This design was run with a modified .lib file in place of the original IHP SG13G2 PDK's. Gate delays, capacitances and power were changed (see the excerpt below), so these are not the results of the original IHP SG13G2. The PDK's .lef, .gds and wire RC files are unchanged.

==> config.mk <==
export PLATFORM = ihp-sg13g2
export DESIGN_NAME = icap_loader
export DESIGN_NICKNAME = d
export VERILOG_FILES = /design/src/rtl/icap_pkg.sv /design/src/rtl/icap_sync_hunter.sv /design/src/rtl/icap_loader.sv
export SDC_FILE = /design/constraint.sdc
export NUM_CORES = 1
export LEC_CHECK = 0
export BUFFER_PORTS_ARGS = -buffer_cell sg13g2_buf_2
export CORE_UTILIZATION = 45
export CTS_CLUSTER_DIAMETER = 120
export DETAILED_ROUTE_END_ITERATION = 7
export LIB_FILES = /design/modified/sg13g2_stdcell_typ_1p20V_25C.lib
export SYNTH_ARGS = -nofsm -noshare
export SYNTH_HDL_FRONTEND = slang
export SYNTH_SLANG_ARGS = --single-unit
==> constraint.sdc <==
create_clock -name clk -period 1.6 [get_ports clk]
set_input_delay 0.16 -clock clk [delete_from_list [all_inputs] [get_ports clk]]
set_output_delay 0.16 -clock clk [all_outputs]
set_load 0.02 [all_outputs]
==> src/rtl/icap_pkg.sv <==
// Shared types and helpers for the ICAP configuration loader.
package icap_pkg;

  typedef enum logic [2:0] {
    StIdle,
    StHunt,
    StSync1,
    StSync2,
    StLoad,
    StDone,
    StFail
  } state_e;

  localparam logic [31:0] SyncWordDefault = 32'hAA995566;

  function automatic logic [7:0] bitrev8(input logic [7:0] b);
    logic [7:0] r;
    for (int i = 0; i < 8; i++) begin
      r[i] = b[7-i];
    end
    return r;
  endfunction

endpackage

==> src/rtl/icap_sync_hunter.sv <==
// Sync-word hunter: match shifter, scanned-byte counter, match/timeout pulses.
module icap_sync_hunter
  import icap_pkg::*;
#(
  parameter logic [31:0] SYNC_WORD  = SyncWordDefault,
  parameter int unsigned HUNT_LIMIT = 65536
) (
  input  logic       clk,
  input  logic       rst_n,
  input  logic       clear_i,
  input  logic       hunt_i,
  input  logic       byte_stb_i,
  input  logic [7:0] byte_i,
  output logic       match_o,
  output logic       timeout_o
);

  localparam int unsigned CntW = $clog2(HUNT_LIMIT + 1);

  logic [31:0]     shift_q, shift_d;
  logic [CntW-1:0] cnt_q, cnt_d;
  logic [31:0]     shift_next;
  logic [CntW-1:0] cnt_next;
  logic            step;

  always_comb begin
    step       = hunt_i & byte_stb_i;
    shift_next = {shift_q[23:0], byte_i};
    cnt_next   = cnt_q + CntW'(1);
    shift_d    = shift_q;
    cnt_d      = cnt_q;
    if (clear_i) begin
      shift_d = '0;
      cnt_d   = '0;
    end else if (step) begin
      shift_d = shift_next;
      cnt_d   = cnt_next;
    end
    // A match on the limit byte wins over the timeout.
    match_o   = step && (shift_next == SYNC_WORD);
    timeout_o = step && !match_o && (cnt_next == CntW'(HUNT_LIMIT));
  end

  always_ff @(posedge clk or negedge rst_n) begin
    if (!rst_n) begin
      shift_q <= '0;
      cnt_q   <= '0;
    end else begin
      shift_q <= shift_d;
      cnt_q   <= cnt_d;
    end
  end

endmodule

==> src/rtl/icap_loader.sv <==
// Byte-stream to ICAP loader: hunts for sync, replays it, then packs byte pairs into writes.
module icap_loader
  import icap_pkg::*;
#(
  parameter logic [31:0] SYNC_WORD  = SyncWordDefault,
  parameter int unsigned LEN_WORDS  = 1024,
  parameter int unsigned HUNT_LIMIT = 65536,
  parameter bit          BIT_SWAP   = 1'b1
) (
  input  logic        clk,
  input  logic        rst_n,
  input  logic        start,
  input  logic        byte_stb,
  input  logic [7:0]  byte_in,
  output logic        icap_ce_n,
  output logic        icap_we_n,
  output logic [15:0] icap_din,
  output logic        busy,
  output logic        done,
  output logic        error
);

  localparam int unsigned WordW = $clog2(LEN_WORDS + 1);

  state_e           state_q, state_d;
  logic [WordW-1:0] word_cnt_q, word_cnt_d;
  logic             phase_q, phase_d;
  logic [7:0]       hi_q, hi_d;
  logic             ce_n_q, ce_n_d;
  logic             we_n_q, we_n_d;
  logic [15:0]      din_q, din_d;
  logic             busy_q, busy_d;
  logic             done_q, done_d;
  logic             error_q, error_d;
  logic             hunt_clear, hunt_match, hunt_timeout;

  function automatic logic [15:0] fmt(input logic [15:0] w);
    return BIT_SWAP ? {bitrev8(w[15:8]), bitrev8(w[7:0])} : w;
  endfunction

  icap_sync_hunter #(
    .SYNC_WORD (SYNC_WORD),
    .HUNT_LIMIT(HUNT_LIMIT)
  ) u_hunter (
    .clk       (clk),
    .rst_n     (rst_n),
    .clear_i   (hunt_clear),
    .hunt_i    (state_q == StHunt),
    .byte_stb_i(byte_stb),
    .byte_i    (byte_in),
    .match_o   (hunt_match),
    .timeout_o (hunt_timeout)
  );

  always_comb begin
    state_d    = state_q;
    word_cnt_d = word_cnt_q;
    phase_d    = phase_q;
    hi_d       = hi_q;
    ce_n_d     = 1'b1;
    din_d      = din_q;
    done_d     = done_q;
    error_d    = error_q;
    hunt_clear = 1'b0;

    unique case (state_q)
      StIdle, StDone, StFail: begin
        if (start) begin
          state_d    = StHunt;
          word_cnt_d = '0;
          phase_d    = 1'b0;
          done_d     = 1'b0;
          error_d    = 1'b0;
          hunt_clear = 1'b1;
        end
      end
      StHunt: begin
        if (hunt_match) begin
          state_d = StSync1;
        end else if (hunt_timeout) begin
          state_d = StFail;
          error_d = 1'b1;
        end
      end
      StSync1: begin
        ce_n_d  = 1'b0;
        din_d   = fmt(SYNC_WORD[31:16]);
        state_d = StSync2;
      end
      StSync2: begin
        ce_n_d  = 1'b0;
        din_d   = fmt(SYNC_WORD[15:0]);
        phase_d = 1'b0;
        state_d = StLoad;
      end
      StLoad: begin
        // Completion is judged on the registered count, one cycle after the last write.
        if (word_cnt_q == WordW'(LEN_WORDS)) begin
          state_d = StDone;
          done_d  = 1'b1;
        end else if (byte_stb) begin
          if (!phase_q) begin
            hi_d    = byte_in;
            phase_d = 1'b1;
          end else begin
            ce_n_d     = 1'b0;
            din_d      = fmt({hi_q, byte_in});
            word_cnt_d = word_cnt_q + WordW'(1);
            phase_d    = 1'b0;
          end
        end
      end
      default: state_d = StIdle;
    endcase

    busy_d = (state_d == StHunt) || (state_d == StSync1) || (state_d == StSync2) ||
             (state_d == StLoad);
    we_n_d = (state_d == StIdle);
  end

  always_ff @(posedge clk or negedge rst_n) begin
    if (!rst_n) begin
      state_q    <= StIdle;
      word_cnt_q <= '0;
      phase_q    <= 1'b0;
      hi_q       <= '0;
      ce_n_q     <= 1'b1;
      we_n_q     <= 1'b1;
      din_q      <= '0;
      busy_q     <= 1'b0;
      done_q     <= 1'b0;
      error_q    <= 1'b0;
    end else begin
      state_q    <= state_d;
      word_cnt_q <= word_cnt_d;
      phase_q    <= phase_d;
      hi_q       <= hi_d;
      ce_n_q     <= ce_n_d;
      we_n_q     <= we_n_d;
      din_q      <= din_d;
      busy_q     <= busy_d;
      done_q     <= done_d;
      error_q    <= error_d;
    end
  end

  assign icap_ce_n = ce_n_q;
  assign icap_we_n = we_n_q;
  assign icap_din  = din_q;
  assign busy      = busy_q;
  assign done      = done_q;
  assign error     = error_q;

endmodule

==> ihp-sg13g2_excerpts/config.mk <==
# From ihp-sg13g2/config.mk (excerpt)
# The design's config.mk overrides what is set with ?=.
export DONT_USE_CELLS += \
sg13g2_lgcp_1 \
sg13g2_sighold \
sg13g2_slgcp_1 \
sg13g2_dfrbp_2
export CORE_MARGIN ?= 17.5
export PLACE_DENSITY ?= 0.65
export MIN_ROUTING_LAYER    ?= Metal2
export MAX_ROUTING_LAYER    ?= Metal5
==> ihp-sg13g2_excerpts/tech.lef <==
# From ihp-sg13g2/lef/sg13g2_tech.lef (excerpt)
LAYER Metal2
  TYPE ROUTING ;
  DIRECTION VERTICAL ;
  PITCH 0.48 ;
  WIDTH 0.20 ;
END Metal2
LAYER Metal3
  TYPE ROUTING ;
  DIRECTION HORIZONTAL ;
  PITCH 0.42 ;
  WIDTH 0.20 ;
END Metal3
LAYER Metal4
  TYPE ROUTING ;
  DIRECTION VERTICAL ;
  PITCH 0.48 ;
  WIDTH 0.20 ;
END Metal4
LAYER Metal5
  TYPE ROUTING ;
  DIRECTION HORIZONTAL ;
  PITCH 0.42 ;
  WIDTH 0.20 ;
END Metal5
# From ihp-sg13g2/lef/sg13g2_stdcell.lef (excerpt)
SITE CoreSite
  CLASS CORE ;
  SIZE 0.48 BY 3.78 ;
END CoreSite
==> ihp-sg13g2_excerpts/setRC.tcl <==
# From ihp-sg13g2/setRC.tcl (excerpt)
# kohm/um and pF/um, for estimates until the routed wires are extracted.
set_layer_rc -layer Metal2 -resistance 2.53519E-03 -capacitance 1.69121E-04
set_layer_rc -layer Metal3 -resistance 1.54329E-03 -capacitance 1.82832E-04
set_layer_rc -layer Metal4 -resistance 6.31424E-04 -capacitance 1.66454E-04
set_layer_rc -layer Metal5 -resistance 6.84051E-04 -capacitance 8.57431E-05
set_wire_rc -signal -resistance 2.07259E-03 -capacitance 1.73072E-04
set_wire_rc -clock -resistance 2.48603E-03 -capacitance 1.44812E-04
==> ihp-sg13g2_excerpts/modified/cells.lib <==
/* Modified .lib (not the original IHP SG13G2 values) */
/* An excerpt, not the whole library; the values are the modified ones that the flow read. Cells:
   for some kinds of gate, the type with the most instances after synthesis (run 1). Some cells of
   the worst setup path after layout (run 1) are included. Delay tables are given for some arcs of
   that path, cut to the rows and columns near its slews and loads. Where several tables fit an
   arc's edges, the slowest sets its delay; tables that set no delay on this path are left out.
   Further tables are examples, with their first few index points only. Everything else is left out.
   */
/* /design/modified/sg13g2_stdcell_typ_1p20V_25C.lib (modified) */
library (sg13g2_stdcell_typ_1p20V_25C) {
  delay_model : table_lookup;
  capacitive_load_unit (1,pf);
  leakage_power_unit : "1pW";
  time_unit : "1ns";
  voltage_unit : "1V";
  input_threshold_pct_fall : 50;
  input_threshold_pct_rise : 50;
  nom_voltage : 1.2;
  output_threshold_pct_fall : 50;
  output_threshold_pct_rise : 50;
  slew_lower_threshold_pct_fall : 20;
  slew_lower_threshold_pct_rise : 20;
  slew_upper_threshold_pct_fall : 80;
  slew_upper_threshold_pct_rise : 80;
  power_lut_template (POWER_7x7ds1) {
    variable_1 : input_transition_time;
    variable_2 : total_output_net_capacitance;
  }
  lu_table_template (TIMING_DELAY_7x7ds1) {
    variable_1 : input_net_transition;
    variable_2 : total_output_net_capacitance;
  }
  power_lut_template (passive_POWER_7x1ds1) {
    variable_1 : input_transition_time;
  }
  cell (sg13g2_a21oi_1) {
    area : 9.072;
    cell_leakage_power : 74.41;
    pin (Y) {
      direction : "output";
      function : "!((A1*A2)+B1)";
      internal_power () {
        related_pin : "B1";
        rise_power (POWER_7x7ds1) {
          index_1 ("0.0186, 0.0966, 0.174");
          index_2 ("0.001, 0.0234");
          values ( \
            "0.00317488, 0.00380834", \
            "0.00309073, 0.00345601", \
            "0.00330875, 0.00334764" \
          );
        }
      }
    }
    pin (A1) {
      direction : "input";
      capacitance : 0.00449074;
      rise_capacitance : 0.00444902;
      fall_capacitance : 0.00453246;
    }
    pin (A2) {
      direction : "input";
      capacitance : 0.00454374;
      rise_capacitance : 0.00461277;
      fall_capacitance : 0.00447471;
    }
    pin (B1) {
      direction : "input";
      capacitance : 0.00428865;
      rise_capacitance : 0.00439371;
      fall_capacitance : 0.00418361;
    }
  }
  cell (sg13g2_a221oi_1) {
    area : 14.5152;
    pin (Y) {
      direction : "output";
      function : "!((A1*A2)+(B1*B2)+C1)";
      timing () {
        related_pin : "B1";
        timing_sense : negative_unate;
        timing_type : combinational;
        when : "(A1 * !A2 * B2 * !C1)";
        cell_rise (TIMING_DELAY_7x7ds1) {
          index_1 ("0.0186, 0.0966");
          index_2 ("0.001, 0.0234, 0.039");
          values ( \
            "0.0658506, 0.2044, 0.299313", \
            "0.0842524, 0.224906, 0.32023" \
          );
        }
      }
    }
    pin (A1) {
      direction : "input";
      capacitance : 0.00442016;
      rise_capacitance : 0.00438246;
      fall_capacitance : 0.00445786;
    }
    pin (A2) {
      direction : "input";
      capacitance : 0.00447368;
      rise_capacitance : 0.00454563;
      fall_capacitance : 0.00440174;
    }
    pin (B1) {
      direction : "input";
      capacitance : 0.00435755;
      rise_capacitance : 0.00434515;
      fall_capacitance : 0.00436995;
    }
    pin (B2) {
      direction : "input";
      capacitance : 0.00450068;
      rise_capacitance : 0.00459702;
      fall_capacitance : 0.00440435;
    }
    pin (C1) {
      direction : "input";
      capacitance : 0.00425529;
      rise_capacitance : 0.00437072;
      fall_capacitance : 0.00413986;
    }
  }
  cell (sg13g2_and2_1) {
    area : 9.072;
    cell_leakage_power : 161.004;
    pin (X) {
      direction : "output";
      function : "(A*B)";
    }
    pin (A) {
      direction : "input";
      capacitance : 0.00259341;
      rise_capacitance : 0.00259526;
      fall_capacitance : 0.00259155;
    }
    pin (B) {
      direction : "input";
      capacitance : 0.00258684;
      rise_capacitance : 0.00264129;
      fall_capacitance : 0.00253239;
    }
  }
  cell (sg13g2_and4_1) {
    area : 14.5152;
    pin (X) {
      direction : "output";
      function : "(A*B*C*D)";
      timing () {
        related_pin : "D";
        timing_sense : positive_unate;
        timing_type : combinational;
        cell_rise (TIMING_DELAY_7x7ds1) {
          index_1 ("0.0966, 0.174, 0.3294");
          index_2 ("0.001, 0.0234");
          values ( \
            "0.113981, 0.170577", \
            "0.12794, 0.185247", \
            "0.149401, 0.208551" \
          );
        }
      }
    }
    pin (A) {
      direction : "input";
      capacitance : 0.00241717;
      rise_capacitance : 0.00240353;
      fall_capacitance : 0.0024308;
    }
    pin (B) {
      direction : "input";
      capacitance : 0.00254571;
      rise_capacitance : 0.00258087;
      fall_capacitance : 0.00251054;
    }
    pin (C) {
      direction : "input";
      capacitance : 0.00254101;
      rise_capacitance : 0.00258567;
      fall_capacitance : 0.00249636;
    }
    pin (D) {
      direction : "input";
      capacitance : 0.00254913;
      rise_capacitance : 0.00260342;
      fall_capacitance : 0.00249484;
    }
  }
  cell (sg13g2_buf_1) {
    area : 7.2576;
    cell_leakage_power : 87.1504;
    pin (X) {
      direction : "output";
      function : "A";
      timing () {
        related_pin : "A";
        timing_sense : positive_unate;
        timing_type : combinational;
        cell_fall (TIMING_DELAY_7x7ds1) {
          index_1 ("0.0186, 0.0966");
          index_2 ("0.001, 0.0234, 0.039, 0.0648, 0.108");
          values ( \
            "0.031092, 0.0636557, 0.0842367, 0.118099, 0.174726", \
            "0.050434, 0.0838602, 0.10448, 0.13837, 0.195004" \
          );
        }
      }
    }
    pin (A) {
      direction : "input";
      capacitance : 0.00319138;
      rise_capacitance : 0.00323275;
      fall_capacitance : 0.00315001;
    }
  }
  cell (sg13g2_dfrbpq_1) {
    area : 48.9888;
    cell_leakage_power : 602.409;
    pin (Q) {
      direction : "output";
      function : "IQ";
      timing () {
        related_pin : "CLK";
        timing_sense : non_unate;
        timing_type : rising_edge;
        cell_fall (TIMING_DELAY_7x7ds1) {
          index_1 ("0.0186, 0.0966");
          index_2 ("0.0234, 0.039");
          values ( \
            "0.119197, 0.138927", \
            "0.140706, 0.160514" \
          );
        }
      }
    }
    pin (CLK) {
      direction : "input";
      capacitance : 0.00396064;
      rise_capacitance : 0.00424617;
      fall_capacitance : 0.00362752;
      internal_power () {
        rise_power (passive_POWER_7x1ds1) {
          index_1 ("0.0186, 0.0966, 0.174");
          values ( \
            "0.0110468, 0.0106605, 0.0106869" \
          );
        }
      }
    }
    pin (D) {
      direction : "input";
      capacitance : 0.00203006;
      rise_capacitance : 0.00201563;
      fall_capacitance : 0.0020445;
    }
    pin (RESET_B) {
      direction : "input";
      capacitance : 0.00727392;
      rise_capacitance : 0.00728812;
      fall_capacitance : 0.00726208;
    }
    ff (IQ,IQN) {
      clear : "RESET_B'";
      clocked_on : "CLK";
      next_state : "D";
    }
  }
  cell (sg13g2_inv_1) {
    area : 5.4432;
    cell_leakage_power : 64.2633;
    pin (Y) {
      direction : "output";
      function : "!(A)";
      timing () {
        related_pin : "A";
        timing_sense : negative_unate;
        timing_type : combinational;
        cell_rise (TIMING_DELAY_7x7ds1) {
          index_1 ("0.0186, 0.0966, 0.174");
          index_2 ("0.001, 0.0234, 0.039");
          values ( \
            "0.0129558, 0.053485, 0.0807263", \
            "0.025095, 0.0802488, 0.108575", \
            "0.0311594, 0.101449, 0.133079" \
          );
        }
      }
    }
    pin (A) {
      direction : "input";
      capacitance : 0.00338359;
      rise_capacitance : 0.00344466;
      fall_capacitance : 0.00332254;
    }
  }
  cell (sg13g2_mux2_1) {
    area : 18.144;
    cell_leakage_power : 155.194;
    pin (X) {
      direction : "output";
      function : "(!S*A0)+(S*A1)";
      timing () {
        related_pin : "S";
        timing_sense : positive_unate;
        timing_type : combinational;
        when : "(!A0 * A1)";
        cell_fall (TIMING_DELAY_7x7ds1) {
          index_1 ("0.0186, 0.0966, 0.174");
          index_2 ("0.001, 0.0234");
          values ( \
            "0.109313, 0.175844", \
            "0.140107, 0.206868", \
            "0.162295, 0.230414" \
          );
        }
      }
    }
    pin (A0) {
      direction : "input";
      capacitance : 0.00316983;
      rise_capacitance : 0.00321823;
      fall_capacitance : 0.00312141;
    }
    pin (A1) {
      direction : "input";
      capacitance : 0.00328846;
      rise_capacitance : 0.00333667;
      fall_capacitance : 0.00324024;
    }
    pin (S) {
      direction : "input";
      capacitance : 0.00575735;
      rise_capacitance : 0.00581011;
      fall_capacitance : 0.00570459;
    }
  }
  cell (sg13g2_nand2_1) {
    area : 7.2576;
    cell_leakage_power : 55.247;
    pin (Y) {
      direction : "output";
      function : "!(A*B)";
      internal_power () {
        related_pin : "B";
        rise_power (POWER_7x7ds1) {
          index_1 ("0.0186, 0.0966, 0.174");
          index_2 ("0.001, 0.0234, 0.039");
          values ( \
            "0.00191815, 0.00206323, 0.00203896", \
            "0.00176814, 0.00192937, 0.00193448", \
            "0.00188254, 0.00186873, 0.00190522" \
          );
        }
      }
    }
    pin (A) {
      direction : "input";
      capacitance : 0.00372285;
      rise_capacitance : 0.00377666;
      fall_capacitance : 0.00366904;
    }
    pin (B) {
      direction : "input";
      capacitance : 0.00384177;
      rise_capacitance : 0.00399388;
      fall_capacitance : 0.00368966;
    }
  }
  cell (sg13g2_nand2_2) {
    area : 10.8864;
    pin (Y) {
      direction : "output";
      function : "!(A*B)";
      timing () {
        related_pin : "B";
        timing_sense : negative_unate;
        timing_type : combinational;
        cell_fall (TIMING_DELAY_7x7ds1) {
          index_1 ("0.0186, 0.0966, 0.174");
          index_2 ("0.001, 0.0468, 0.078");
          values ( \
            "0.0207947, 0.0825747, 0.1238", \
            "0.0355604, 0.105495, 0.147164", \
            "0.0438503, 0.125056, 0.168613" \
          );
        }
      }
    }
    pin (A) {
      direction : "input";
      capacitance : 0.00721319;
      rise_capacitance : 0.00733264;
      fall_capacitance : 0.00709375;
    }
    pin (B) {
      direction : "input";
      capacitance : 0.00736994;
      rise_capacitance : 0.00767848;
      fall_capacitance : 0.0070614;
    }
  }
  cell (sg13g2_nor2_1) {
    area : 7.2576;
    cell_leakage_power : 77.9481;
    pin (Y) {
      direction : "output";
      function : "!(A+B)";
    }
    pin (A) {
      direction : "input";
      capacitance : 0.00392248;
      rise_capacitance : 0.00388571;
      fall_capacitance : 0.00395924;
    }
    pin (B) {
      direction : "input";
      capacitance : 0.00376559;
      rise_capacitance : 0.00386067;
      fall_capacitance : 0.00367049;
    }
  }
  cell (sg13g2_nor2_2) {
    area : 10.8864;
    pin (Y) {
      direction : "output";
      function : "!(A+B)";
      timing () {
        related_pin : "B";
        timing_sense : negative_unate;
        timing_type : combinational;
        cell_rise (TIMING_DELAY_7x7ds1) {
          index_1 ("0.0186, 0.0966, 0.174");
          index_2 ("0.0234, 0.039");
          values ( \
            "0.092365, 0.134827", \
            "0.123915, 0.16733", \
            "0.1503, 0.197555" \
          );
        }
      }
    }
    pin (A) {
      direction : "input";
      capacitance : 0.00748628;
      rise_capacitance : 0.0074273;
      fall_capacitance : 0.00754526;
    }
    pin (B) {
      direction : "input";
      capacitance : 0.00722957;
      rise_capacitance : 0.00741894;
      fall_capacitance : 0.00704019;
    }
  }
  cell (sg13g2_o21ai_1) {
    area : 9.072;
    cell_leakage_power : 146.902;
    pin (Y) {
      direction : "output";
      function : "!((A1+A2)*B1)";
      timing () {
        related_pin : "A1";
        timing_sense : negative_unate;
        timing_type : combinational;
        cell_rise (TIMING_DELAY_7x7ds1) {
          index_1 ("0.0186, 0.0966");
          index_2 ("0.001, 0.0234, 0.039");
          values ( \
            "0.0414417, 0.138649, 0.20521", \
            "0.0591159, 0.15874, 0.225477" \
          );
        }
      }
    }
    pin (A1) {
      direction : "input";
      capacitance : 0.00438302;
      rise_capacitance : 0.00450343;
      fall_capacitance : 0.0042626;
    }
    pin (A2) {
      direction : "input";
      capacitance : 0.00434278;
      rise_capacitance : 0.0045858;
      fall_capacitance : 0.00409976;
    }
    pin (B1) {
      direction : "input";
      capacitance : 0.00417252;
      rise_capacitance : 0.00428951;
      fall_capacitance : 0.00405553;
    }
  }
  cell (sg13g2_or2_1) {
    area : 9.072;
    cell_leakage_power : 120.64;
    pin (X) {
      direction : "output";
      function : "(A+B)";
      timing () {
        related_pin : "A";
        timing_sense : positive_unate;
        timing_type : combinational;
        cell_rise (TIMING_DELAY_7x7ds1) {
          index_1 ("0.0186, 0.0966, 0.174");
          index_2 ("0.001, 0.0234, 0.039");
          values ( \
            "0.05073, 0.110107, 0.149197", \
            "0.0841774, 0.144025, 0.183163", \
            "0.105747, 0.166378, 0.205478" \
          );
        }
      }
    }
    pin (A) {
      direction : "input";
      capacitance : 0.00281437;
      rise_capacitance : 0.0028036;
      fall_capacitance : 0.00282514;
    }
    pin (B) {
      direction : "input";
      capacitance : 0.00261872;
      rise_capacitance : 0.00267781;
      fall_capacitance : 0.00255961;
    }
  }
  cell (sg13g2_xor2_1) {
    area : 14.5152;
    cell_leakage_power : 195.906;
    pin (X) {
      direction : "output";
      function : "(A^B)";
      timing () {
        related_pin : "A";
        timing_sense : non_unate;
        timing_type : combinational;
        cell_rise (TIMING_DELAY_7x7ds1) {
          index_1 ("0.0186, 0.0966, 0.174");
          index_2 ("0.001, 0.0234, 0.039");
          values ( \
            "0.0364102, 0.118214, 0.17424", \
            "0.0541506, 0.138736, 0.194945", \
            "0.065007, 0.156011, 0.21269" \
          );
        }
      }
    }
    pin (A) {
      direction : "input";
      capacitance : 0.0064347;
      rise_capacitance : 0.00651129;
      fall_capacitance : 0.00635811;
    }
    pin (B) {
      direction : "input";
      capacitance : 0.00575188;
      rise_capacitance : 0.00584278;
      fall_capacitance : 0.00566098;
    }
  }
}
# results with the modified .lib
[Yosys cells after proc, flatten, opt, wreduce, memory -nomap -nowiden]
Cells that the tools add are included.
Storage, ports and cells
  word-level logic and storage cells: 92
  bits of input ports: 12
  bits in registers: 85
  output and inout port bits: 21
Operators by class
  mux-type cells: 33
  equality and inequality tests: 20
  reductions and logical operators: 22
  add/sub/neg operators: 2
  bitwise logic cells: 3
Operators with widths (count)
  $mux 16: 3
  $mux 24: 2
  $pmux 16 s3: 1
  $mux 11: 4
  $mux 17: 2
  $eq 32x32->1 const B: 1
  $pmux 11 s2: 1
  $add 17x1->17 const B: 1
  $eq 17x17->1 const B: 1
  $reduce_and 4->1: 4
  $pmux 3 s5: 1
  $ne 2x2->1 const B: 7
  $eq 3x2->1 const B: 4
  $eq 3x3->1 const B: 4
  $mux 3: 4
  $add 11x1->11 const B: 1
  $eq 11x11->1 const B: 1
  $mux 1: 11
  $eq 3x1->1 const B: 2
  $logic_not 3->1: 2
  $pmux 1 s2: 3
  $reduce_bool 2->1: 3
  $reduce_bool 3->1: 2
  $reduce_and 5->1: 1
  9 further kinds: 14

[Logic depth before layout (Yosys ltp)]
Gate-level depths: netlist (run 1).
  depth in word-level cells: 13
  gate-level depth with buffers: 9
  mapped depth without buffers: 5

[Cells and area by module]
A second synthesis (run 1) with hierarchy kept.
Unflattened totals
  cells, all modules: 432
  area, all modules: 7627.4 um2
Modules (own cells, without submodules)
  icap_loader: instances 1, area an instance 4013.2 um2, cells an instance 213, sequential area each 2155.5 um2
  icap_sync_hunter: instances 1, area an instance 3614.3 um2, cells an instance 219, sequential area each 2008.5 um2

[Worst setup path after synthesis (run 1)]
No wires, ideal clock.
  path type: reg2reg
  start: register state_q[1]
  end: register din_q[0] (netlist: icap_din[0])
  library setup time: 75 ps
  required time: 1525 ps
  setup slack: 798 ps
  stages on the path, launching flop included: 9
  arrival time: 727 ps
  buffers on the path: 3
  period minus slack after synthesis: 802 ps
  cells stage by stage: dfrbpq_1 > buf_16 > nor2_2 > and4_1 > buf_8 > nand2_2 > buf_8 > mux2_1 > a221oi_1
On the way
  word-level cells in the longest chain between the ends: 3
  elaborated cells between the ends (all ways): 9
  classes of those cells: eq/ne: 6; mux: 1; reduce/logical: 2
Ends and longest elaborated chain
  start: declaration: RTL line icap_loader.sv:25  | state_e state_q, state_d;
  start signal: assignment: RTL line icap_loader.sv:123  | state_q <= StIdle;
  start signal: assignment: RTL line icap_loader.sv:134  | state_q <= state_d;
  $eq 3x3->1 / $eq 3x2->1 (equally long branches): RTL line icap_loader.sv:66  | unique case (state_q)
  $ne 2x2->1 (no line) / $reduce_bool 3->1 (equally long branches)
  $reduce_and 4->1 (no line)
  end signal: assignment: RTL line icap_loader.sv:140  | din_q <= din_d;
  end: declaration: RTL line icap_loader.sv:31  | logic [15:0] din_q, din_d;
Several ways; a longest one is shown, not always the timed one.
A chain may end at the register's enable or synchronous reset.

[Worst setup path after layout (run 1)]
  start: register state_q[0]
  end: register din_q[3] (netlist: icap_din[3])
The elaborated chain is that of the path after synthesis.

[Cells and area after synthesis (run 1), for the excerpt's cell types]
Instances and area
  dfrbpq_1: count 85, area 4164.0 um2
  nand2_1: count 62, area 450.0 um2
  a21oi_1: count 56, area 508.0 um2
  nor2_1: count 37, area 268.5 um2
  inv_1: count 35, area 190.5 um2
  o21ai_1: count 26, area 235.9 um2
  xor2_1: count 21, area 304.8 um2
  buf_1: count 19, area 137.9 um2
  mux2_1: count 17, area 308.4 um2
  and2_1: count 10, area 90.7 um2
  a221oi_1: count 9, area 130.6 um2
  and4_1: count 6, area 87.1 um2
  nand2_2: count 3, area 32.7 um2
  or2_1: count 2, area 18.1 um2
  nor2_2: count 1, area 10.9 um2
  other types (17): count 74, area 867.1 um2
  total: count 463, area 7805.4 um2

[Slew, load and delay along the final worst setup path (run 1)]
Loads are pin plus wire capacitance. Wire resistance can move a delay away from a plain table lookup.
Launch
  path type: reg2reg
  launch clock arrival: 0.2113 ns
Arcs
  dfrbpq_1: timing arc CLK -> Q, edges rise -> fall, wire delay to the input 0.0000 ns, slew at the input 0.0204 ns, fanout 6, load capacitance 0.0303 pF, cell delay 0.1282 ns, output arrival 0.3396 ns
  buf_1: timing arc A -> X, edges fall -> fall, wire delay to the input 0.0004 ns, slew at the input 0.0562 ns, fanout 5, load capacitance 0.0290 pF, cell delay 0.0808 ns, output arrival 0.4207 ns
  nor2_2: timing arc B -> Y, edges fall -> rise, wire delay to the input 0.0001 ns, slew at the input 0.0565 ns, fanout 4, load capacitance 0.0257 pF, cell delay 0.1139 ns, output arrival 0.5348 ns
  and4_1: timing arc D -> X, edges rise -> rise, wire delay to the input 0.0003 ns, slew at the input 0.1137 ns, fanout 4, load capacitance 0.0225 pF, cell delay 0.1714 ns, output arrival 0.7065 ns
  nand2_2: timing arc B -> Y, edges rise -> fall, wire delay to the input 0.0003 ns, slew at the input 0.0776 ns, fanout 3, load capacitance 0.0227 pF, cell delay 0.0638 ns, output arrival 0.7706 ns
  buf_1: timing arc A -> X, edges fall -> fall, wire delay to the input 0.0006 ns, slew at the input 0.0503 ns, fanout 8, load capacitance 0.0556 pF, cell delay 0.1135 ns, output arrival 0.8847 ns
  mux2_1: timing arc S -> X, edges fall -> fall, wire delay to the input 0.0005 ns, slew at the input 0.1039 ns, fanout 1, load capacitance 0.0049 pF, cell delay 0.1538 ns, output arrival 1.0390 ns
  a221oi_1: timing arc B1 -> Y, edges fall -> rise, wire delay to the input 0.0000 ns, slew at the input 0.0399 ns, fanout 1, load capacitance 0.0052 pF, cell delay 0.0969 ns, output arrival 1.1359 ns
At the end point
  arrival time: 1.1360 ns
  required time: 1.7412 ns
  setup slack: 0.6052 ns

# results with the modified .lib
==> results of run 1 <==
[Yosys cell counts (all sizes together)]
cell type / n
and4: 6
a21oi: 56
xnor2: 2
dfrbpq: 85
nand2: 65
mux2: 17
nor2b: 12
or2: 2
inv: 35
nor2: 38
nand4: 17
nor4: 3
a221oi: 9
buf: 34
and2: 10
nand3b: 2
a22oi: 4
nand3: 11
nor3: 3
nand2b: 1
a21o: 3
xor2: 21
or3: 1
o21ai: 26
[cells by family after synthesis]
logic type / after synthesis / synth area share
simple gates: 171 / 0.189
compound gates: 98 / 0.122
flops: 85 / 0.533
buf+inv: 69 / 0.0730
xor+xnor: 23 / 0.0428
mux: 17 / 0.0395
[registers in the layout (all words and copies together) (netlist names), 3 cells and up]
name	flops
u_hunter.shift_q	24
u_hunter.cnt_q	17
icap_din	16
word_cnt_q	11
hi_q	8
state_q	3
[worst max-delay path: stages, from the launching register on]
cell and delay (ps):
dfrbpq_1 130, buf_1 80, nor2_2 110, and4_1 170, nand2_2 60, buf_1 110
mux2_1 150, a221oi_1 100
[worst paths after layout]
| check | to | slack, ps |
|---|---|---|
| worst max-delay path | icap_din[3]$_DFFE_PN0P_ | 610 |
| max in group asynchronous | icap_din[0]$_DFFE_PN0P_ | 1070 |
| worst max register to register | icap_din[3]$_DFFE_PN0P_ | 610 |
| min in group asynchronous | icap_we_n$_DFF_PN1_ | 100 |
| worst min-delay path | u_hunter.shift_q[3]$_DFFE_PN0P_ | 60 |
| worst min register to register | done$_DFFE_PN0P_ | 170 |
[per-stage QoR]
| stage | hold WS [ps] | utilization | instance area (um^2) | setup slack (ps) | std cells |
|---|---|---|---|---|---|
| 3_3_place_gp | 168 | 0.480 | 8080 | 634 | 511 |
| 3_5_place_dp | 170 | 0.480 | 8080 | 611 | 511 |
| 5_1_grt | 33.4 | 0.509 | 8570 | 540 | 539 |
| 2_1_floorplan | 166 | - | 7810 | 798 | 463 |
| 4_1_cts | 56.3 | 0.509 | 8570 | 607 | 539 |
| 6_report | 59.6 | 0.509 | 8570 | 605 | 539 |
[area by class of cell]
cell class / instances / area [um^2] / area share
Inverter: 35 / 191 / 0.0222
Clock buffer: 28 / 492 / 0.0574
Multi-Input combinational cell: 309 / 3070 / 0.358
Sequential cell: 85 / 4160 / 0.486
Timing Repair Buffer: 82 / 655 / 0.0764
[cell usage in the layout (no fill, tap or decap), drive strengths merged]
cell,count
a21o,3
a21oi,56
a221oi,9
a22oi,4
and2,10
and4,6
buf,110
dfrbpq,85
inv,35
mux2,17
nand2,65
nand2b,1
nand3,11
nand3b,2
nand4,17
nor2,38
nor2b,12
nor3,3
nor4,3
o21ai,26
or2,2
or3,1
xnor2,2
xor2,21
[report_power, final]
| group | switching, W | total (W) | internal, W |
|---|---|---|---|
| logic | 0.000161 | 0.000292 | 0.000131 |
| registers | 0.0000846 | 0.00312 | 0.00303 |
| clock network | 0.000707 | 0.00190 | 0.00119 |
[metal layers]
metal | share of wire | up-vias | track usage | wire length, um
Metal2 | 0.54 | 1540 | 0.160 | 6760
Metal4 | 0.019 | 0 | 0 | 236
Metal5 | 0 | - | 0 | 0
Metal3 | 0.45 | 63 | 0.0997 | 5610
Metal1 | - | 1774 | - | -
==> out/results.txt, run 1 <==
Outcome = complete, but fails checks
Violated checks = fanout limit
Share of layout cells above drive strength 1 = 0.124
Worst-path fanout max = 8
Drt wl/cell = 23.4 um
Min-delay src = byte_in[3]
Setup crit start kind = flop
Slew headroom = 0.860
Count of different cell masters after synthesis = 32
LEAKAGE = 706 nW
PostCTS Resize Cnt = 0
Largest net degree at the start of global routing = 17
Worst IR Drop VDD = 13.6 mV
Htree depth = 4
Critical path arrival = 1140 ps
Largest area contributor in the netlist = dfrbpq_1
#FFs+latches synth = 85
Cell Rows = 34
Area grow syn2layout = 9.83%
RSZ-0062 raised after global routing = false
Gr usage total = 0.0633
Initial drt markers = 125
DR vias/cell = 6.27
Post-route ant nets = 0
Tot Pwr = 0.00531 W
Hold Violations, Final = 0
Worst setup path category = reg -> reg
Initial Util = 0.463
WP data required = 1740 ps
Yosys top cell area share = 0.533
Worst Hold Depth = 3
TritonCTS Buffers = 17
Post-CTS Setup Bufs = 0
Die Y = 167 um
Clock Skew = 8.76 ps
Remaining global-route overflow = 0
Fin crit share = 0.622
DP Wirelength = 9700 um
Area contributors post-synth = dfrbpq_1, a21oi_1, nand2_1, mux2_1, xor2_1
Clock Path Buffers = 2
P per Cell Area = 619 nW/um^2
CTS tree = built
Placer Congestion = 0.477
Setup Viol. Count Final = 0
Root buffer cell = buf_4
Cts-stage hold buffer count = 0
Vias in the first global route = 3433
TNS Setup = 0 ps
Vias post-DR = 3377
Cells after Synth = 463
Wire length of the first global-routing pass = 20700 um
FF-to-FF path depth = 7
Final Slew Violations = 0
Worst reg2reg startpoint = state_q[0]$_DFF_PN0_
Max-Cap Viols = 0
CP Launch Point = state_q[0]$_DFF_PN0_
Total wire length = 12600 um
Initial antenna violation count = 0
Final #Nets = 542
Time the worst path needs with I/O delays and setup = 995 ps
Actual slew at the worst max-slew pin = 350 ps
Max-fanout violation count = 1
Worst hold path type = in -> reg
I/O Pins = 33
Synth warn = 1
Port bufs = 32
# Taps = 0
Peak Freq = 1010 MHz
Total Die Area = 27800 um^2
Drt drc = 0
Seq/Total Area, Yosys = 0.533
CP endpoint kind = flop
Cell Area, Synth = 7810 um^2
Skew-Pair Late Insertion Delay = 220 ps
Antenna Diode Count = 0
Layout fillers = 980
Core area = 16800 um^2
Die W = 167 um
Post-Syn Area per Cell = 16.9 um^2
Number of clock sinks = 85
Synth Net Count = 475
Reg clk slew, reported paths = 20 ps
First drt pass iteration count = 4
Power figures use the tool's default switching activity.
==> run 2, diff against run 1 <==
--- a/config.mk
+++ b/config.mk
@@ -5,11 +5,13 @@
 export SDC_FILE = /design/constraint.sdc
 export NUM_CORES = 1
 export LEC_CHECK = 0
+export ABC_AREA = 1
 export BUFFER_PORTS_ARGS = -buffer_cell sg13g2_buf_2
 export CORE_UTILIZATION = 45
 export CTS_CLUSTER_DIAMETER = 120
 export DETAILED_ROUTE_END_ITERATION = 7
 export LIB_FILES = /design/modified/sg13g2_stdcell_typ_1p20V_25C.lib
+export PLACE_DENSITY = 0.67
 export SYNTH_ARGS = -nofsm -noshare
 export SYNTH_HDL_FRONTEND = slang
 export SYNTH_SLANG_ARGS = --single-unit
==> constraint.sdc (replaced) <==
create_clock -name clk -period 0.9 [get_ports clk]
set_input_delay 0.09 -clock clk [delete_from_list [all_inputs] [get_ports clk]]
set_output_delay 0.09 -clock clk [all_outputs]
set_load 0.02 [all_outputs]
# results with the modified .lib
==> run 2 against run 1 <==
Effect of this change: the flow still finishes with violations (fanout limit); worst setup slack lost 540 ps; register-to-register slack lost 540 ps; first-iteration DRC count grew 38%; maximum frequency grew 20%; combinational power grew to 9.0 times the previous value; clock-buffer cell count is the same; routed wire length shrank 3.8%; non-clock buffer count grew 14; flip-flop and latch count is the same; highest routed layer is now Metal5; power grew 140%; clock skew shrank 6.1 ps.
==> out/results.txt, run 2 <==
Clock share of power = 0.261 (-0.097)
Worst reg2reg startpoint = word_cnt_q[0]$_DFFE_PN0P_
Htree depth = 4 (unchanged)
Final #Nets = 585 (+7.9%)
Multi-input gate area = 2490 um^2 (-19%)
Int Pwr = 0.00979 W (+120%)
TritonCTS Buffers = 17 (unchanged)
Peak Freq = 1210 MHz (+20%)
Commonest non-fill, non-tap cell in the layout = inv_1
FF-to-FF path depth = 9 (+2)
Layer with the highest usage = Metal2
Reg2reg setup slack = 70 ps (-540 ps)
Worst-path fanout max = 8 (unchanged)
Post-route ant nets = 0 (unchanged)
Non-Filler Instances = 582 (+8.0%)
Synth top cells by count = inv_1, dfrbpq_1, nand2_1
Violated checks = fanout limit
TNS Setup = 0 ps (unchanged)
P per Cell Area = 1520 nW/um^2 (+150%)
Worst setup path category = reg -> reg
WP data required = 1050 ps (-690 ps)
Most frequent cell after synthesis = inv_1
Total Die Area = 26400 um^2 (-4.9%)
Count of different cell masters after synthesis = 22 (-31%)
Vias post-DR = 3380 (+0.089%)
Largest net degree at the start of global routing = 17 (unchanged)
Setup crit start kind = flop
First drt pass iteration count = 4 (unchanged)
Die W = 163 um (-2.5%)
GR Layer Usage Metal3 = 0.114 (+0.0148)
Placer Congestion = 0.454 (-4.8%)
Total wire length = 12100 um (-3.8%)
Biggest register = u_hunter.shift_q
Max-fanout violation count = 1 (unchanged)
Largest area contributor in the netlist = dfrbpq_1
Critical path arrival = 980 ps (-160 ps)
Seq pwr share = 0.537 (-0.050)
CP endpoint kind = flop
Area contributors post-synth = dfrbpq_1, o21ai_1, nand2_1, inv_1, nand3_1
Gr usage total = 0.0666 (+0.00324)
DP Wirelength = 9040 um (-6.8%)
Worst hold path type = in -> async
Seq/Total Area, Yosys = 0.569 (+0.0353)
CTS tree = built
Cell Rows = 33 (-2.9%)
Number of clock sinks = 85 (unchanged)
I/O Pins = 33 (unchanged)
Clock Path Buffers = 2 (unchanged)
Placed Instances = 542 (+6.1%)
#FFs+latches synth = 85 (unchanged)
Combinational share of power = 0.201 (+0.146)
GRT Metal4 Usage = 0.00260 (+0.00260)
Remaining global-route overflow = 0 (unchanged)
GR Metal2 Demand/Resource = 0.153 (-0.00733)
# Taps = 0 (unchanged)
Fin crit share = 0.922 (+0.300)
Outcome = complete, but fails checks
Sw Pwr = 0.00320 W (+240%)
Area grow syn2layout = 16.9%
Reg clk slew, reported paths = 20 ps (about the same)
Initial drt markers = 172 (+38%)
Slew headroom = 0.926 (+0.0653)
Actual slew at the worst max-slew pin = 186 ps (-164 ps)
Port bufs = 32 (unchanged)
Yosys top cell area share = 0.569 (+0.0353)
Synth Net Count = 486 (+2.3%)
Time the worst path needs with I/O delays and setup = 830 ps (-165 ps)
Final Slew Violations = 0 (unchanged)
Core area = 15900 um^2 (-5.8%)
Initial antenna violation count = 0 (unchanged)
Drt wl/cell = 20.8 um (-11%)
Die Y = 163 um (-2.5%)
Max reg flops = 24 (unchanged)
Antenna Diode Count = 0 (unchanged)
Setup Viol. Count Final = 0 (unchanged)
Sw Share = 0.246 (+0.0668)
LEAKAGE = 634 nW (-10%)
Drt drc = 0 (unchanged)
Hold WS = 18.5 ps (-41.2 ps)
Cell Area, Synth = 7320 um^2 (-6.2%)
Post-Syn Area per Cell = 15.4 um^2 (-8.4%)
Clock Skew = 2.61 ps (-6.15 ps)
Share of layout cells above drive strength 1 = 0.151 (+0.0269)
Skew-Pair Late Insertion Delay = 220 ps (about the same)
Worst IR Drop VDD = 23.1 mV (+71%)
Reg area = 4160 um^2 (unchanged)
FF-to-FF End = icap_din[15]$_DFFE_PN0P_
Vias in the first global route = 3483 (+1.5%)
Dominant synthesized flop cell = dfrbpq_1
Most frequent cells in the layout = inv_1, dfrbpq_1, nand2_1
DR vias/cell = 5.81 (-7.3%)
Wire length of the first global-routing pass = 20200 um (-2.7%)
Root buffer cell = buf_4
Initial Util = 0.461 (-0.00207)
Synth warn = 1 (unchanged)
Hold Violations, Final = 0 (unchanged)
Max-Cap Viols = 0 (unchanged)
Utilization after layout = 0.539 (+0.0303)
Cells after Synth = 474 (+2.4%)
Layout fillers = 894 (-8.8%)
run 2: stage by stage:
stage	power, W	setup slack (ps)	cell area, um^2
2_1_floorplan	0.00865	86.7	7320
3_3_place_gp	0.00949	75.1	7890
3_5_place_dp	0.00953	50.4	7890
4_1_cts	0.0130	40.8	8450
5_1_grt	0.0136	-8.30	8560
6_report	0.0130	70.1	8560
run 2: power groups by stage:
| stage | Sequential, W | Clock [W] | Combinational, W |
|---|---|---|---|
| 2_1_floorplan | 0.00707 | 0 | 0.00158 |
| 3_3_place_gp | 0.00700 | 0 | 0.00248 |
| 3_5_place_dp | 0.00701 | 0 | 0.00251 |
| 4_1_cts | 0.00698 | 0.00344 | 0.00255 |
| 5_1_grt | 0.00707 | 0.00359 | 0.00290 |
| 6_report | 0.00698 | 0.00340 | 0.00262 |
run 2: cells by family after synthesis:
logic type,share of synthesized area
buffers and inverters,0.0929
muxes,0.0198
and+or+nand+nor,0.211
AOI/OAI and AO/OA,0.108
DFF,0.569
run 2: area by class of cell:
class	count	area share
Clock buffer	28	0.0575
Inverter	98	0.0651
Multi-Input combinational cell	275	0.291
Sequential cell	85	0.487
Timing Repair Buffer	96	0.0994
run 2: worst max-delay path by stage:
stage	start	end	depth (start not counted)
floorplan	state_q[0]$_DFF_PN0_	word_cnt_q[1]$_DFFE_PN0P_	12
global placement	state_q[0]$_DFF_PN0_	busy$_DFF_PN0_	15
detailed placement	word_cnt_q[0]$_DFFE_PN0P_	word_cnt_q[0]$_DFFE_PN0P_	11
CTS	state_q[0]$_DFF_PN0_	busy$_DFF_PN0_	15
global route	u_hunter.cnt_q[3]$_DFFE_PN0P_	busy$_DFF_PN0_	13
finish	word_cnt_q[0]$_DFFE_PN0P_	icap_din[15]$_DFFE_PN0P_	9
run 2: what timing repair did:
| action | in CTS | in global routing |
|---|---|---|
| setup endpoints to repair | 0 | 36 |
| endpoints found under the hold margin | 5 | 1 |
| hold buffers | 4 | 1 |
| gates resized for setup | 0 | 5 |
| setup buffers | 0 | 8 |
run 2: critical path, stage by stage (launching register included):
cell      delay, ps
dfrbpq_1        100
inv_1            40
nand2_1          70
nor3_2           90
nand3_1          80
nand2_1          30
nand2_1          60
nand3_1          80
buf_8            60
mux2_1          150
run 2: per-layer routing:
| metal | vias to the layer above | wire length [um] |
|---|---|---|
| Metal1 | 1789 | - |
| Metal2 | 1506 | 5970 |
| Metal3 | 81 | 5740 |
| Metal4 | 4 | 379 |
| Metal5 | - | 32 |
==> run 3, diff against run 2 <==
--- a/config.mk
+++ b/config.mk
@@ -6,12 +6,13 @@
 export NUM_CORES = 1
 export LEC_CHECK = 0
 export ABC_AREA = 1
+export ABC_CLOCK_PERIOD_IN_PS = 1000
 export BUFFER_PORTS_ARGS = -buffer_cell sg13g2_buf_2
 export CORE_UTILIZATION = 45
 export CTS_CLUSTER_DIAMETER = 120
 export DETAILED_ROUTE_END_ITERATION = 7
 export LIB_FILES = /design/modified/sg13g2_stdcell_typ_1p20V_25C.lib
-export PLACE_DENSITY = 0.67
+export PLACE_DENSITY = 0.61
 export SYNTH_ARGS = -nofsm -noshare
 export SYNTH_HDL_FRONTEND = slang
 export SYNTH_SLANG_ARGS = --single-unit
==> constraint.sdc (replaced) <==
create_clock -name clk -period 1 [get_ports clk]
set_input_delay 0.1 -clock clk [delete_from_list [all_inputs] [get_ports clk]]
set_output_delay 0.1 -clock clk [all_outputs]
set_load 0.02 [all_outputs]
# results with the modified .lib
==> run 3 against run 2 <==
Effect of this change: non-clock buffer count is 13 lower; largest cell class unchanged; combinational power down 13%; clock-buffer cell count unchanged; hold slack worse by 5.5 ps; global-route usage barely moved; sequential share of layout area increased by 0.99 points; clock power down 10%; the run still ends with fanout limit unresolved; power decreased by 11%; die area unchanged; via count down 4.3%; register-to-register slack improved by 40 ps.
==> out/results.txt, run 3 (synthesis gave the netlist of run 2 again) <==
Outcome = complete, but fails checks
Violated checks = fanout limit
Cell Rows = 33 (unchanged)
Post-route ant nets = 0 (unchanged)
# Taps = 0 (unchanged)
Port bufs = 32 (unchanged)
Metal3 wire length = 5560 um (-3.1%)
Critical path arrival = 1040 ps (+60 ps)
FF-to-FF path depth = 9 (unchanged)
Dpl ws = 109 ps (+58.2 ps)
Hold EP = u_hunter.shift_q[5]$_DFFE_PN0P_
LEAKAGE = 635 nW (about the same)
Max-fanout violation count = 1 (unchanged)
Placer Congestion = 0.474 (+4.4%)
Htree depth = 4 (unchanged)
Clock Path Buffers = 2 (unchanged)
Hold Violations, Final = 0 (unchanged)
Min-delay src = byte_in[5]
Worst setup path category = reg -> reg
Initial antenna violation count = 0 (unchanged)
RSZ-0062 raised after global routing = false
Worst hold path type = in -> reg
Metal2 Wirelength = 6200 um (+3.9%)
Clock Skew = 3.21 ps (+0.595 ps)
Root buffer cell = buf_4
Core area = 15900 um^2 (unchanged)
Fin crit share = 0.892 (-0.0297)
Routed wl Metal4 = 208 um (-45%)
Setup crit start kind = flop
Most frequent cells in the layout = inv_1, dfrbpq_1, nand2_1
I/O Pins = 33 (unchanged)
Share of layout cells above drive strength 1 = 0.139 (-0.0124)
Wire length of the first global-routing pass = 20200 um (+0.14%)
Total wire length = 12000 um (-1.1%)
Initial Util = 0.461 (unchanged)
CTS tree = built
Die Y = 163 um (unchanged)
CP endpoint kind = flop
Worst-path fanout max = 8 (unchanged)
Drt wl/cell = 21.1 um (+1.2%)
Reg2reg setup slack = 110 ps (+40 ps)
Die W = 163 um (unchanged)
TritonCTS Buffers = 17 (unchanged)
Actual slew at the worst max-slew pin = 205 ps (+19.2 ps)
Gr usage total = 0.0662 (-0.000341)
TNS Setup = 0 ps (unchanged)
Commonest non-fill, non-tap cell in the layout = inv_1
DR vias/cell = 5.68 (-2.1%)
P per Cell Area = 1380 nW/um^2 (-8.8%)
Antenna Diode Count = 0 (unchanged)
Time the worst path needs with I/O delays and setup = 892 ps (+62.5 ps)
Vias in the first global route = 3469 (-0.40%)
Number of clock sinks = 85 (unchanged)
Peak Freq = 1120 MHz (-7.0%)
Skew-Pair Late Insertion Delay = 220 ps (about the same)
First drt pass iteration count = 4 (unchanged)
Final #Nets = 572 (-2.2%)
Initial drt markers = 149 (-13%)
Area grow syn2layout = 14.6%
Largest net degree at the start of global routing = 17 (unchanged)
Post-CTS Setup Bufs = 0 (unchanged)
FF-to-FF End = icap_din[6]$_DFFE_PN0P_
Slew headroom = 0.918 (-0.00767)
Worst IR Drop VDD = 11.9 mV (-49%)
Total Die Area = 26400 um^2 (unchanged)
Biggest register = u_hunter.shift_q
Final Slew Violations = 0 (unchanged)
Max-Cap Viols = 0 (unchanged)
Setup ws final = 108 ps (+37.5 ps)
Setup Viol. Count Final = 0 (unchanged)
Utilization after layout = 0.529 (-0.0107)
Critical path's most frequent cell = nand2_1
Remaining global-route overflow = 0 (unchanged)
WP data required = 1150 ps (+100 ps)
Worst Hold Depth = 3
DP Wirelength = 9070 um (+0.35%)
Vias post-DR = 3234 (-4.3%)
Max reg flops = 24 (unchanged)
CP Cell Sequence = inv_1 -> nand2_1 -> nor3_1 -> nand3_1 -> nand2_1 -> nand2_1 -> nand3_1 -> buf_2 -> mux2_1
Delay of the slowest critical-path stage = 170 ps (+20 ps)
Reg clk slew, reported paths = 20 ps (about the same)
Worst reg2reg startpoint = word_cnt_q[0]$_DFFE_PN0P_
Drt drc = 0 (unchanged)
Slowest CP cell = mux2_1
run 3: cell types whose count changed in the layout (fill, tap and decap cells not counted):
| cell | change |
|---|---|
| buf_1 | -7 |
| buf_4 | -3 |
| dlygate4sd3_1 | -2 |
| nor2_1 | +2 |
| nor2_2 | -2 |
| buf_8 | -1 |
| inv_1 | +1 |
| inv_2 | -1 |
| nand2_1 | +1 |
| nand2_2 | -1 |
| nor3_1 | +1 |
| nor3_2 | -1 |
run 3: what timing repair did:
item                                    CTS  global route
hold buffers                              2             1
endpoints found under the setup margin    0             4
endpoints found under the hold margin     2             1
gates resized for setup                   0             1
run 3: critical path, delay by kind of cell, from the launching register on:
family,cells,cell delay (ps)
AND/OR/NAND/NOR,6,410
buffers and inverters,2,140
flip-flops,1,110
multiplexers,1,170
run 3: through the flow:
stage,hold WS [ps],instances,instance area [um^2],power [W]
floorplan,155,474,7320,0.00779
global placement,162,538,7850,0.00854
detailed placement,164,538,7850,0.00859
CTS,5.74,568,8370,0.0117
global route,2.03,569,8390,0.0122
finish,13.0,569,8390,0.0116
run 3: layout make-up:
cell class                      count  area, um^2
Clock buffer                       28         492
Fill cell                         946        7480
Inverter                           98         555
Multi-Input combinational cell    275        2480
Sequential cell                    85        4160
Timing Repair Buffer               83         700
run 3: report_power, final:
group	switching (W)	internal (W)
sequential	0.000374	0.00591
clock	0.00115	0.00191
combinational	0.00133	0.000947
run 3: how the worst max path moves through the flow:
stage / endpoint / from / cells after the start
3_3_place_gp: icap_din[4]$_DFFE_PN0P_ / word_cnt_q[0]$_DFFE_PN0P_ / 11
6_report: icap_din[6]$_DFFE_PN0P_ / word_cnt_q[0]$_DFFE_PN0P_ / 9
5_1_grt: busy$_DFF_PN0_ / state_q[0]$_DFF_PN0_ / 13
4_1_cts: icap_din[7]$_DFFE_PN0P_ / word_cnt_q[6]$_DFFE_PN0P_ / 9
2_1_floorplan: word_cnt_q[1]$_DFFE_PN0P_ / state_q[0]$_DFF_PN0_ / 12
3_5_place_dp: icap_din[7]$_DFFE_PN0P_ / word_cnt_q[6]$_DFFE_PN0P_ / 9
run 3: routing by layer:
metal | vias to the layer above | share of wire | track usage
Metal4 | 5 | 0.017 | 0.000520
Metal2 | 1418 | 0.52 | 0.159
Metal5 | - | 0.0017 | 0
Metal3 | 45 | 0.46 | 0.110
Metal1 | 1766 | - | -
